===== config.mk =====
export PLATFORM = asap7
export DESIGN_NAME = lut_ram_fifo_ctrl
export DESIGN_NICKNAME = d
export VERILOG_FILES = /design/src/rtl/lut_ram_fifo_ctrl.sv
export SDC_FILE = /design/constraint.sdc
export NUM_CORES = 1
export LEC_CHECK = 0
export BUFFER_PORTS_ARGS = -buffer_cell BUFx2_ASAP7_75t_R
export CAP_MARGIN = 15
export CORE_ASPECT_RATIO = 1.25
export CORE_MARGIN = 1
export CORE_UTILIZATION = 44
export CORNER = TC
export DETAILED_ROUTE_END_ITERATION = 12
export PLACE_DENSITY = 0.83
export SLEW_MARGIN = 20
export SYNTH_ARGS = -nofsm -noshare
export SYNTH_HDL_FRONTEND = slang
export SYNTH_SLANG_ARGS = --single-unit

===== constraint.sdc =====
# times in ps, capacitances in fF
create_clock -name clk -period 560 [get_ports clk]
set_input_delay 28 -clock clk [delete_from_list [all_inputs] [get_ports clk]]
set_output_delay 28 -clock clk [all_outputs]
set_load 1 [all_outputs]

===== src/rtl/lut_ram_fifo_ctrl.sv =====
// Synchronous FIFO controller driving an external lut_ram.
// Owns pointers, occupancy and flags; the RAM holds the data.
module lut_ram_fifo_ctrl #(
    parameter int WIDTH     = 32,
    parameter int DEPTH     = 256,
    parameter int AFULL_LVL = DEPTH - 4,
    parameter int ADDR_W    = $clog2(DEPTH)
) (
    input  logic              clk,
    input  logic              rst,
    input  logic              flush,
    input  logic              s_valid,
    output logic              s_ready,
    input  logic [WIDTH-1:0]  s_data,
    output logic              m_valid,
    input  logic              m_ready,
    output logic [WIDTH-1:0]  m_data,
    output logic [ADDR_W:0]   count,
    output logic              full,
    output logic              empty,
    output logic              almost_full,
    output logic              ram_wr_en,
    output logic [ADDR_W-1:0] ram_wr_addr,
    output logic [WIDTH-1:0]  ram_wr_data,
    output logic [ADDR_W-1:0] ram_rd_addr,
    input  logic [WIDTH-1:0]  ram_rd_data
);

    localparam logic [ADDR_W-1:0] LAST_IDX = ADDR_W'(DEPTH - 1);
    localparam logic [ADDR_W:0]   CNT_FULL = (ADDR_W + 1)'(DEPTH);
    localparam logic [ADDR_W:0]   CNT_AF   = (ADDR_W + 1)'(AFULL_LVL);

    logic [ADDR_W-1:0] r_wr_ptr;
    logic [ADDR_W-1:0] r_rd_ptr;
    logic [ADDR_W:0]   r_count;
    logic              w_push;
    logic              w_pop;
    logic              w_full;
    logic              w_empty;

    assign w_full  = (r_count == CNT_FULL);
    assign w_empty = (r_count == '0);

    // Ready ignores a same-cycle pop so the full path stays registered-only
    assign s_ready = ~w_full & ~flush & ~rst;
    assign m_valid = ~w_empty & ~flush;
    assign w_push  = s_valid & s_ready;
    assign w_pop   = m_valid & m_ready;

    assign ram_wr_en   = w_push;
    assign ram_wr_addr = r_wr_ptr;
    assign ram_wr_data = s_data;
    assign ram_rd_addr = r_rd_ptr;
    assign m_data      = ram_rd_data;

    assign count       = r_count;
    assign full        = w_full;
    assign empty       = w_empty;
    assign almost_full = (r_count >= CNT_AF);

    always_ff @(posedge clk or posedge rst) begin
        if (rst) begin
            r_wr_ptr <= '0;
            r_rd_ptr <= '0;
            r_count  <= '0;
        end else if (flush) begin
            r_wr_ptr <= '0;
            r_rd_ptr <= '0;
            r_count  <= '0;
        end else begin
            if (w_push)
                r_wr_ptr <= (r_wr_ptr == LAST_IDX) ? '0 : r_wr_ptr + ADDR_W'(1);
            if (w_pop)
                r_rd_ptr <= (r_rd_ptr == LAST_IDX) ? '0 : r_rd_ptr + ADDR_W'(1);
            case ({w_push, w_pop})
                2'b10:   r_count <= r_count + (ADDR_W + 1)'(1);
                2'b01:   r_count <= r_count - (ADDR_W + 1)'(1);
                default: r_count <= r_count;
            endcase
        end
    end

endmodule


# Yosys cells after proc, flatten, opt, wreduce, memory -nomap -nowiden
# Index checks and enable logic that the tools add are counted.
dict set report word_totals {
  input_bits 69
  elab_cells 34
  regBits 25
  output_inout_bits 95
}
dict set report op_classes {
  n_reduce_logical 4
  n_lt_le_gt_ge 1
  n_eq_ne 5
  n_mux 8
  add_sub_neg 4
  bitwise 9
}
# cell n
set op_table {}
lappend op_table {{8-bit two-way mux} 6}
lappend op_table {{9-bit case mux with 2 select lines} 1}
lappend op_table {{8-bit by 1-bit adder with 8-bit output (second input constant)} 2}
lappend op_table {{8-bit == test (second input constant)} 2}
lappend op_table {{9-bit by 1-bit adder with 9-bit output (second input constant)} 1}
lappend op_table {{9-bit == test (second input constant)} 1}
lappend op_table {{9-bit by 8-bit >= comparator with 1-bit output (second input constant)} 1}
lappend op_table {{9-bit logical NOT} 1}
lappend op_table {{9-bit two-way mux} 1}
lappend op_table {{9-bit by 1-bit subtractor with 9-bit output (second input constant)} 1}
lappend op_table {{1-bit bitwise AND} 5}
lappend op_table {{1-bit NOT} 4}
lappend op_table {{2-bit nonzero test} 2}
lappend op_table {{3-bit nonzero test} 1}
lappend op_table {{2-bit by 1-bit == test with 1-bit output (second input constant)} 1}
lappend op_table {{2-bit == test (second input constant)} 1}

# Logic depth before layout (Yosys ltp)
# Gate-level depths: netlist of run 1.
dict set report logic_depth {
  word_depth 8
  mapped_depth 15
}

# Worst setup path after synthesis of run 1
# No wires, ideal clock.
dict set report synth_path {
  kind {register to register}
  from {register r_count[2] (netlist: count[2])}
  to {register r_count[7] (netlist: count[7])}
  path_buffers 1
  required_ps 551.3
  synth_period_minus_slack_ps 521.2
  path_stages_with_launch 15
  path_slack_ps 38.8
  t_arrival_ps 512.6
  setup_time_ps 8.7
  cell_sequence {DFFASRHQNx1 AND4x1 NAND3x1 AND3x1 BUFx6f INVx4 FAx1 INVx1 FAx1 INVx1 AND4x1 OR4x1 AND3x1 OA211x2 AO221x1}
}
dict set report synth_via {
  elab_chain_len 8
  elab_cells_between_ends 16
  cone_classes {2 x add/sub; 3 x eq/ne; 2 x mux; 7 x bitwise; 2 x reduce/logical}
}
# item line
set synth_rtl {}
lappend synth_rtl {{start: declaration} 35} ;# logic [ADDR_W:0] r_count;
lappend synth_rtl {{start signal: assignment} 76} ;# 2'b10: r_count <= r_count + (ADDR_W + 1)'(1);
lappend synth_rtl {{start signal: assignment} 77} ;# 2'b01: r_count <= r_count - (ADDR_W + 1)'(1);
lappend synth_rtl {{start signal: assignment} 78} ;# default: r_count <= r_count;
lappend synth_rtl {{9-bit == test} 41} ;# assign w_full = (r_count == CNT_FULL);
lappend synth_rtl {{1-bit NOT} 45} ;# assign s_ready = ~w_full & ~flush & ~rst;
lappend synth_rtl {{1-bit bitwise AND (2 in series)} 45}
lappend synth_rtl {{1-bit bitwise AND} 47} ;# assign w_push = s_valid & s_ready;
lappend synth_rtl {{2-bit by 1-bit == test with 1-bit output or 2-bit == test (tied branches)} 75} ;# case ({w_push, w_pop})
lappend synth_rtl {{9-bit case mux with 2 select lines} 75}
lappend synth_rtl {{9-bit two-way mux} 66} ;# end else if (flush) begin
# Several ways; a longest one is shown, not always the timed one.
# A chain may end at the register's enable or synchronous reset.

# Worst setup path after layout of run 1
dict set report layout_path {
  from {register r_count[0] (netlist: count[0])}
  to {register r_count[7] (netlist: count[7])}
}
# The elaborated chain is that of the path after synthesis.

==> impl_metrics.ini, run 1 <==
[outcome]
outcome = completed

[logic_synthesis]
synth_most_common_cell = BUFx2
async_flop_share = 1.00
netlist_area_sq_um = 30.0
synth_area_leader_cell = DFFASRHQNx1
synth_common_cells = 68 x BUFx2, 33 x INVx1, 25 x DFFASRHQNx1
netlist_instances = 252
seq_area_frac_synth = 0.316
ys_warn_count = 1
synth_top_area_frac = 0.316
yosys-top-cells-area = DFFASRHQNx1 32%, BUFx2 17%, XNOR2x2 5.9%, INVx1 4.8%, AND2x2 4.4%
synth_seq_cells = 25
synth_ff_type = DFFASRHQNx1
syn_avg_cell_area_sq_um = 0.119
synth.distinct_cells = 36

[setup_path]
cpPeakStageDelay_ps = 82
arrival_ps = 574
crit_required_ps = 595
critical_path_class = register to register
setup.worst_path.start_class = register
crit_chain = AND4x1, AO211x2, AND3x1, INVx4, FAx1, INVx1, FAx1, INVx1, AND4x1, OR4x1, AOI211x1, OA211x2, AO221x1
cp_max_fo = 4
r2r_cells = 13
endpoint_kind = register
slowest_stage = DFFASRHQNx1

[pwr]
p_leak_uw = 0.0239
p_total_uw = 205
vdd_drop_max_mv = 1.57
power.density_nw_per_um2 = 6620

[timing]
tns_ps = 0
max_freq_mhz = 1860
rsz0062_at_grt = false
final-setup-viol-count = 0
hold_viol_final = 0
max_slew_margin = 0.336
finClkSkew_ps = 5.70
layout_setup_ws_ps = 21.0
fin_crit_sh = 0.963
slew_viol_final = 0
fin_crit_ps = 539
tightest_slew_ps = 212

[worst_hold_path]
min_path_cells = 3
hold_path.class = input pin to register

[final_layout]
fin_area_sq_um = 31.0
area_delta_synth_final_pct = 3.45
drive_gt1_frac = 0.375
antenna_cells = 0
nets = 323

[floorplan]
start_util = 0.459
rows = 33
pin_count = 164
dieArea_sq_um = 105
fp.dieW_um = 9.39
die_height_um = 11.2
core_sq_um = 65.4

[global_routing]
grt_pass1_vias = 1880
grt_use_total = 0.0634
grt_pass1_wl_um = 868
grt_max_degree = 26
overflow = 0

[drt]
drc = 0
wl_um = 543
routedWlPerCell_um = 1.71
via_count = 2053
drt-initial-drc-count = 29
drt_first_pass_iters = 3
ant_nets = 0
viasPerCell = 6.48

[placement]
hpwl_um = 425
port_buffers = 35
post-place-ws_ps = 32.8
gp_congestion = 0.520
dpl_cell_area_sq_um = 30.7

[clocking]
numCtsBuffers = 3
htree_num_levels = 1
clkLatencyLatePin_ps = 52
cts-resized-gates = 0
clk_pin_slew_ps = 46
cts_sinks = 25
postCtsHoldBufs = 1
cts_tree = built
cts_setup_buffers = 0
clock_path_buffers = 2
cts-root-buf = BUFx2

[job]
max_cap_viol_count = 0
state kept, by name, summed over array words and instances (netlist names):
signal / count
count: 9
ram_rd_addr: 8
ram_wr_addr: 8
worst paths after layout:
| check | start | end | slack [ps] |
|---|---|---|---|
| min reg2reg | ram_rd_addr[0]$_DFFE_PP0P_ | ram_rd_addr[0]$_DFFE_PP0P_ | 71 |
| max reg2reg | count[0]$_DFFE_PP0P_ | count[7]$_DFFE_PP0P_ | 21 |
| min | flush | ram_wr_addr[3]$_DFFE_PP0P_ | 5 |
| max | count[0]$_DFFE_PP0P_ | count[7]$_DFFE_PP0P_ | 21 |
| max in group asynchronous | rst | ram_rd_addr[0]$_DFFE_PP0P_ | 499 |
| min in group asynchronous | rst | ram_wr_addr[3]$_DFFE_PP0P_ | 24 |
logic make-up after synthesis:
logic type               Yosys count  share of synthesized area
buffers and inverters            106                      0.233
flip-flops                        25                      0.316
AO/OA/AOI/OAI                     37                      0.156
other                              1                    0.00146
XOR/XNOR                          11                     0.0588
AND/OR/NAND/NOR                   70                      0.221
adder cells (fa/ha/maj)            2                     0.0136
cell type report:
class / instances / area, sq um
clock inverter: 1 / 0.0875
multi-input combinational: 120 / 13.5
timing repair buffer: 42 / 3.15
fill: 339 / 34.4
inverter: 35 / 1.59
sequential: 25 / 9.48
tie: 25 / 1.09
tap: 66 / 1.92
clock buffer: 3 / 0.219
metrics by stage:
| step | hold slack (ps) | instances | utilization |
|---|---|---|---|
| floorplan | 49.6 | 276 | - |
| global placement | 55.2 | 312 | 0.469 |
| detailed placement | 55.1 | 312 | 0.469 |
| CTS | 4.08 | 317 | 0.474 |
| global route | 3.73 | 317 | 0.474 |
| finish | 4.70 | 317 | 0.474 |
report_power, final:
| group | switching, uW | internal, uW | leakage [uW] |
|---|---|---|---|
| registers | 9.87 | 44.3 | 0.00361 |
| logic | 72.1 | 55.4 | 0.0200 |
| clock network | 17.2 | 6.48 | 0.000307 |
per-layer routing:
| metal | wire length [um] | track usage | vias to the layer above | part of all wire |
|---|---|---|---|---|
| M1 | - | - | 737 | - |
| M2 | 169 | 0.126 | 1016 | 0.31 |
| M3 | 265 | 0.135 | 182 | 0.49 |
| M4 | 79 | 0.0237 | 102 | 0.15 |
| M5 | 25 | 0.0195 | 16 | 0.046 |
| M6 | 2 | 0.00737 | 0 | 0.0037 |
| M7 | 0 | 0 | - | 0 |
critical path, delay by kind of cell, from the launching register on:
kind,cells,cell delay (ps)
and+or+nand+nor,4,158
AOI/OAI and AO/OA,4,114
adders and majority gates,2,87
DFF,1,82
buffers and inverters,3,78
layout by cell type, fill, tap and decap left out, types with 2 or more instances in the layout:
| cell | n |
|---|---|
| OA21x2 | 7 |
| AND5x1 | 2 |
| OR3x1 | 11 |
| INVx1 | 33 |
| NAND2x1 | 6 |
| XNOR2x2 | 11 |
| BUFx3 | 6 |
| NOR2x1 | 3 |
| TIEHIx1 | 25 |
| BUFx2 | 39 |
| AOI211x1 | 3 |
| AND3x1 | 10 |
| FAx1 | 2 |
| DFFASRHQNx1 | 25 |
| OAI22x1 | 2 |
| AO21x1 | 7 |
| AND4x1 | 2 |
| OR4x1 | 10 |
| AO22x1 | 2 |
| OR5x1 | 4 |
| INVx4 | 2 |
| OAI21x1 | 7 |
| AO31x2 | 2 |
| OR2x2 | 4 |
| AND2x2 | 15 |
No activity file was read; power rests on OpenSTA's default activity.
==> run 2: changes to the inputs <==
- CELL_PAD_IN_SITES_DETAIL_PLACEMENT: default -> 1
- CELL_PAD_IN_SITES_GLOBAL_PLACEMENT: default -> 2
- CORE_UTILIZATION: 44 -> 21
- PLACE_DENSITY: 0.83 -> default
- PLACE_DENSITY_LB_ADDON: default -> 0.1
- clock period: 560 -> 440 ps (I/O delays scaled with it)
==> run 2 against run 1 <==
Net effect: combinational power grew 65%; maximum frequency grew 23%; highest routed layer unchanged; utilization shrank 23 points; wire length grew 37%; clock-buffer cell count grew 1; clock skew shrank 2.0 ps; largest cell class unchanged.
==> impl_metrics.ini, run 2 (synthesis gave the netlist of run 1 again) <==
[setup_path]
setup.worst_path.start_class = register
crit_required_ps = 493
r2r_start = count[0]$_DFFE_PP0P_
arrival_ps = 491
r2r_setup_slack_ps = 2
critical_path_class = register to register
endpoint_kind = register
cp_max_fo = 4
critPathLaunch = count[0]$_DFFE_PP0P_

[placement]
dp_cells = 358
port_buffers = 35
hpwl_um = 582
gp_congestion = 0.518

[clocking]
cts_sinks = 25
numCtsBuffers = 3
cts_tree = built
htree_num_levels = 1
clock_path_buffers = 2
clkLatencyLatePin_ps = 57
cts-root-buf = BUFx4
clk_pin_slew_ps = 31

[floorplan]
die_height_um = 15.4
pin_count = 164
dieArea_sq_um = 195
fp.dieW_um = 12.7
core_sq_um = 141
start_util = 0.213
rows = 49

[global_routing]
grt_max_degree = 26
grt_pass1_wl_um = 1120
overflow = 0
grt_pass1_vias = 2095
grt_use_total = 0.0466

[drt]
drt-initial-drc-count = 63
ant_nets = 0
wl_m3_um = 366
m2_length_um = 295
viasPerCell = 5.78
wl_m4_um = 42
drt_first_pass_iters = 2
drc = 0
wl_um = 744
routedWlPerCell_um = 2.03
via_count = 2122

[timing]
finClkSkew_ps = 3.65
tightest_slew_ps = 223
rsz0062_at_grt = true
hold_viol_final = 0
max_freq_mhz = 2280
slew_viol_final = 0
final-setup-viol-count = 0
fin_crit_sh = 0.995
tns_ps = 0
fin_crit_ps = 438
max_slew_margin = 0.303

[job]
max_cap_viol_count = 0

[final_layout]
nets = 341
final_cells = 367
drive_gt1_frac = 0.431
final_common_cell = BUFx2
largest_reg_flops = 9
area_delta_synth_final_pct = 14.5
n_fill_cell = 761
final_cell_mix = 36 x BUFx2, 33 x INVx1, 25 x DFFASRHQNx1, 25 x TIEHIx1, 21 x BUFx3
antenna_cells = 0

[outcome]
outcome = completed

[worst_hold_path]
hold_path.class = input pin to register
min-delay-start = m_ready

[pwr]
p_leak_uw = 0.0279
vdd_drop_max_mv = 2.23
power.density_nw_per_um2 = 9320
==> run 2: changes by cell type in the layout (fill, tap and decap cells not counted), sizes merged <==
cell / previous run / this run
INV: 36 / 35
BUF: 45 / 64
==> run 2: metrics by stage <==
step | area, sq um | setup slack [ps] | hold slack (ps) | util | power, uW
2_1_floorplan | 31.2 | -77.5 | 43.6 | - | 213
3_3_place_gp | 33.0 | -11.1 | 44.0 | 0.234 | 266
3_5_place_dp | 33.0 | -14.5 | 44.0 | 0.234 | 264
4_1_cts | 34.1 | 0.0713 | 6.21 | 0.243 | 323
5_1_grt | 34.4 | -14.1 | 8.58 | 0.244 | 337
6_report | 34.4 | 1.99 | 6.42 | 0.244 | 320
==> run 2: layout make-up <==
| class | instances | area [sq um] | share of cell area |
|---|---|---|---|
| repair buffers | 60 | 4.87 | 0.142 |
| well taps | 98 | 2.86 | 0.0832 |
| multi-input cells | 120 | 13.9 | 0.406 |
| inverters | 35 | 1.60 | 0.0467 |
| flip-flops and latches | 25 | 9.48 | 0.276 |
| clock buffers | 4 | 0.510 | 0.0149 |
| tie cells | 25 | 1.09 | 0.0318 |
==> run 2: worst paths after layout <==
check | endpoint | cells past startpoint
max in group asynchronous | ram_rd_addr[0]$_DFFE_PP0P_ | 2
setup reg to reg | count[7]$_DFFE_PP0P_ | 13
hold / removal | ram_rd_addr[0]$_DFFE_PP0P_ | 3
hold reg to reg | ram_rd_addr[0]$_DFFE_PP0P_ | 1
min in group asynchronous | count[8]$_DFFE_PP0P_ | 2
setup / recovery | count[7]$_DFFE_PP0P_ | 13
==> run 2: power breakdown <==
part,internal (uW),switching (uW),total (uW)
registers,56.6,9.03,65.7
clock network,22.0,23.6,45.6
logic,99.6,109,209
total,178,142,320
==> run 2: worst max-delay path: stages, from the launching register on <==
cell	delay, ps
DFFASRHQNx1	65
AND4x2	41
AO211x2	33
AND3x4	31
INVx5	8
FAx1	34
INVx1	26
FAx1	32
INVx1	18
AND4x1	19
OR4x1	39
AND3x1	24
OA211x2	32
AO221x1	31
==> run 2: what timing repair did <==
| action | 4_1_cts | 5_1_grt |
|---|---|---|
| setup buffers | 2 | 2 |
| gates cloned | 0 | 0 |
| hold buffers | 1 | 0 |
| hold endpoints to repair | 2 | 0 |
| resized for setup | 6 | 1 |
| setup endpoints to repair | 1 | 2 |
| pin swaps | 6 | 1 |
==> run 2: layer usage <==
layer | global-route usage | up-vias | share of wire
M6 | 0.00588 | 0 | 0.0067
M3 | 0.0977 | 65 | 0.49
M1 | - | 772 | -
M4 | 0.0123 | 107 | 0.056
M5 | 0.0145 | 36 | 0.046
M2 | 0.0972 | 1142 | 0.40
M7 | 0 | - | 0
==> run 3: changes to the inputs <==
- MAX_ROUTING_LAYER: default -> M5
==> run 3 against run 2 <==
Net effect: final cell count grew 1.4%; hold slack lost 0.30 ps; clock skew shrank 0.51 ps; maximum frequency grew 1.9%; wire length shrank 0.94%; non-clock buffer count grew 5; global-route usage grew 1.3 points; register-to-register slack gained 8 ps; final area grew 0.59%; first-iteration DRC count shrank 21%; largest cell class unchanged; largest power group unchanged.
==> impl_metrics.ini, run 3 (synthesis gave the netlist of run 1 again) <==
[outcome]
outcome = completed

[drt]
m2_length_um = 296
viasPerCell = 5.68
wl_m3_um = 366
drt-initial-drc-count = 50
routedWlPerCell_um = 1.98
wl_um = 737
via_count = 2112
ant_nets = 0
drt_first_pass_iters = 2
drc = 0
wl_m4_um = 40

[clocking]
clkLatencyLatePin_ps = 56
clk_pin_slew_ps = 29
clock_path_buffers = 2
numCtsBuffers = 3
htree_num_levels = 1
cts-root-buf = BUFx4
cts_tree = built
cts_sinks = 25

[global_routing]
grt_pass1_vias = 2087
grt_use_total = 0.0592
overflow = 0
grt_pass1_wl_um = 1100
grt_max_degree = 26

[final_layout]
final_common_cell = BUFx2
antenna_cells = 0
final_cell_mix = 38 x BUFx2, 33 x INVx1, 25 x DFFASRHQNx1, 25 x TIEHIx1, 25 x BUFx3
nets = 346
drive_gt1_frac = 0.438
n_fill_cell = 767
area_delta_synth_final_pct = 15.2
largest_reg_flops = 9
final_cells = 372

[floorplan]
pin_count = 164
start_util = 0.213
rows = 49
core_sq_um = 141
dieArea_sq_um = 195
fp.dieW_um = 12.7
die_height_um = 15.4

[setup_path]
arrival_ps = 483
cp_max_fo = 2
setup.worst_path.start_class = register
endpoint_kind = register
crit_required_ps = 493
critical_path_class = register to register

[placement]
gp_congestion = 0.533
port_buffers = 35
dp_cells = 358
hpwl_um = 580

[job]
max_cap_viol_count = 0

[pwr]
p_total_uw = 312
power.density_nw_per_um2 = 9040
vdd_drop_max_mv = 2.00
p_leak_uw = 0.0283

[timing]
tns_ps = 0
tightest_slew_ps = 74.5
rsz0062_at_grt = true
max_freq_mhz = 2330
fin_crit_sh = 0.977
final-setup-viol-count = 0
hold_viol_final = 0
finClkSkew_ps = 3.14
fin_crit_ps = 430
max_slew_margin = 0.767
slew_viol_final = 0

[worst_hold_path]
hold_path.class = input pin to asynchronous set/reset pin
## run 3: cell types whose count changed in the layout (fill, tap and decap cells not counted), sizes merged
cell / change
BUF: +5
## run 3: final cells by class
type,count,area (sq um),share of cell area
clock buffers,4,0.510,0.0148
inverters,35,1.60,0.0464
multi-input cells,120,13.8,0.398
flip-flops and latches,25,9.48,0.274
well taps,98,2.86,0.0827
tie cells,25,1.09,0.0316
repair buffers,65,5.25,0.152
## run 3: final timing paths
kind / start / end / slack (ps) / cells after the start
setup / recovery: count[0]$_DFFE_PP0P_ / count[7]$_DFFE_PP0P_ / 10 / 13
hold / removal: rst / count[0]$_DFFE_PP0P_ / 6 / 4
setup reg to reg: count[0]$_DFFE_PP0P_ / count[7]$_DFFE_PP0P_ / 10 / 13
hold reg to reg: ram_wr_addr[6]$_DFFE_PP0P_ / ram_wr_addr[6]$_DFFE_PP0P_ / 74 / 2
max in group asynchronous: rst / count[7]$_DFFE_PP0P_ / 352 / 6
min in group clk: m_ready / ram_rd_addr[0]$_DFFE_PP0P_ / 7 / 3
## run 3: report_power, final
part	total, uW	internal [uW]	switching (uW)
logic	202	94.1	107
clock network	45.0	22.0	23.1
registers	65.7	56.6	9.04
## run 3: what timing repair did
action | CTS | global route
setup buffers | 1 | 4
setup endpoints to repair | 2 | 1
hold buffers | 1 | 2
hold endpoints to repair | 2 | 5
pin swaps | 2 | 6
resized for setup | 1 | 1
## run 3: worst max-delay path, stage by stage, from the launching register on
cell	delay, ps
DFFASRHQNx1	64
AND4x2	39
AO211x2	32
AND3x4	31
INVx5	8
FAx1	26
INVx1	26
FAx1	35
INVx1	18
AND4x1	19
OR4x1	38
AND3x1	24
OA211x2	32
AO221x1	31
## run 3: metal layers
layer / GRT usage / part of all wire / vias up
M1: - / - / 782
M2: 0.0944 / 0.40 / 1124
M3: 0.0974 / 0.50 / 63
M4: 0.0140 / 0.054 / 143
M5: 0.0143 / 0.046 / 0
M6: - / 0 / 0
M7: - / 0 / -
## run 3: metrics by stage
stage | hold slack, ps | instance area [sq um] | worst slack, ps | utilization
final | 6.11 | 34.6 | 9.98 | 0.246
after global placement | 44.0 | 33.0 | -11.6 | 0.234
after CTS | 6.51 | 33.7 | 4.70 | 0.239
after detailed placement | 44.0 | 33.0 | -17.0 | 0.234
after global routing | 4.91 | 34.6 | -4.12 | 0.246
after floorplan | 43.6 | 31.2 | -77.5 | -
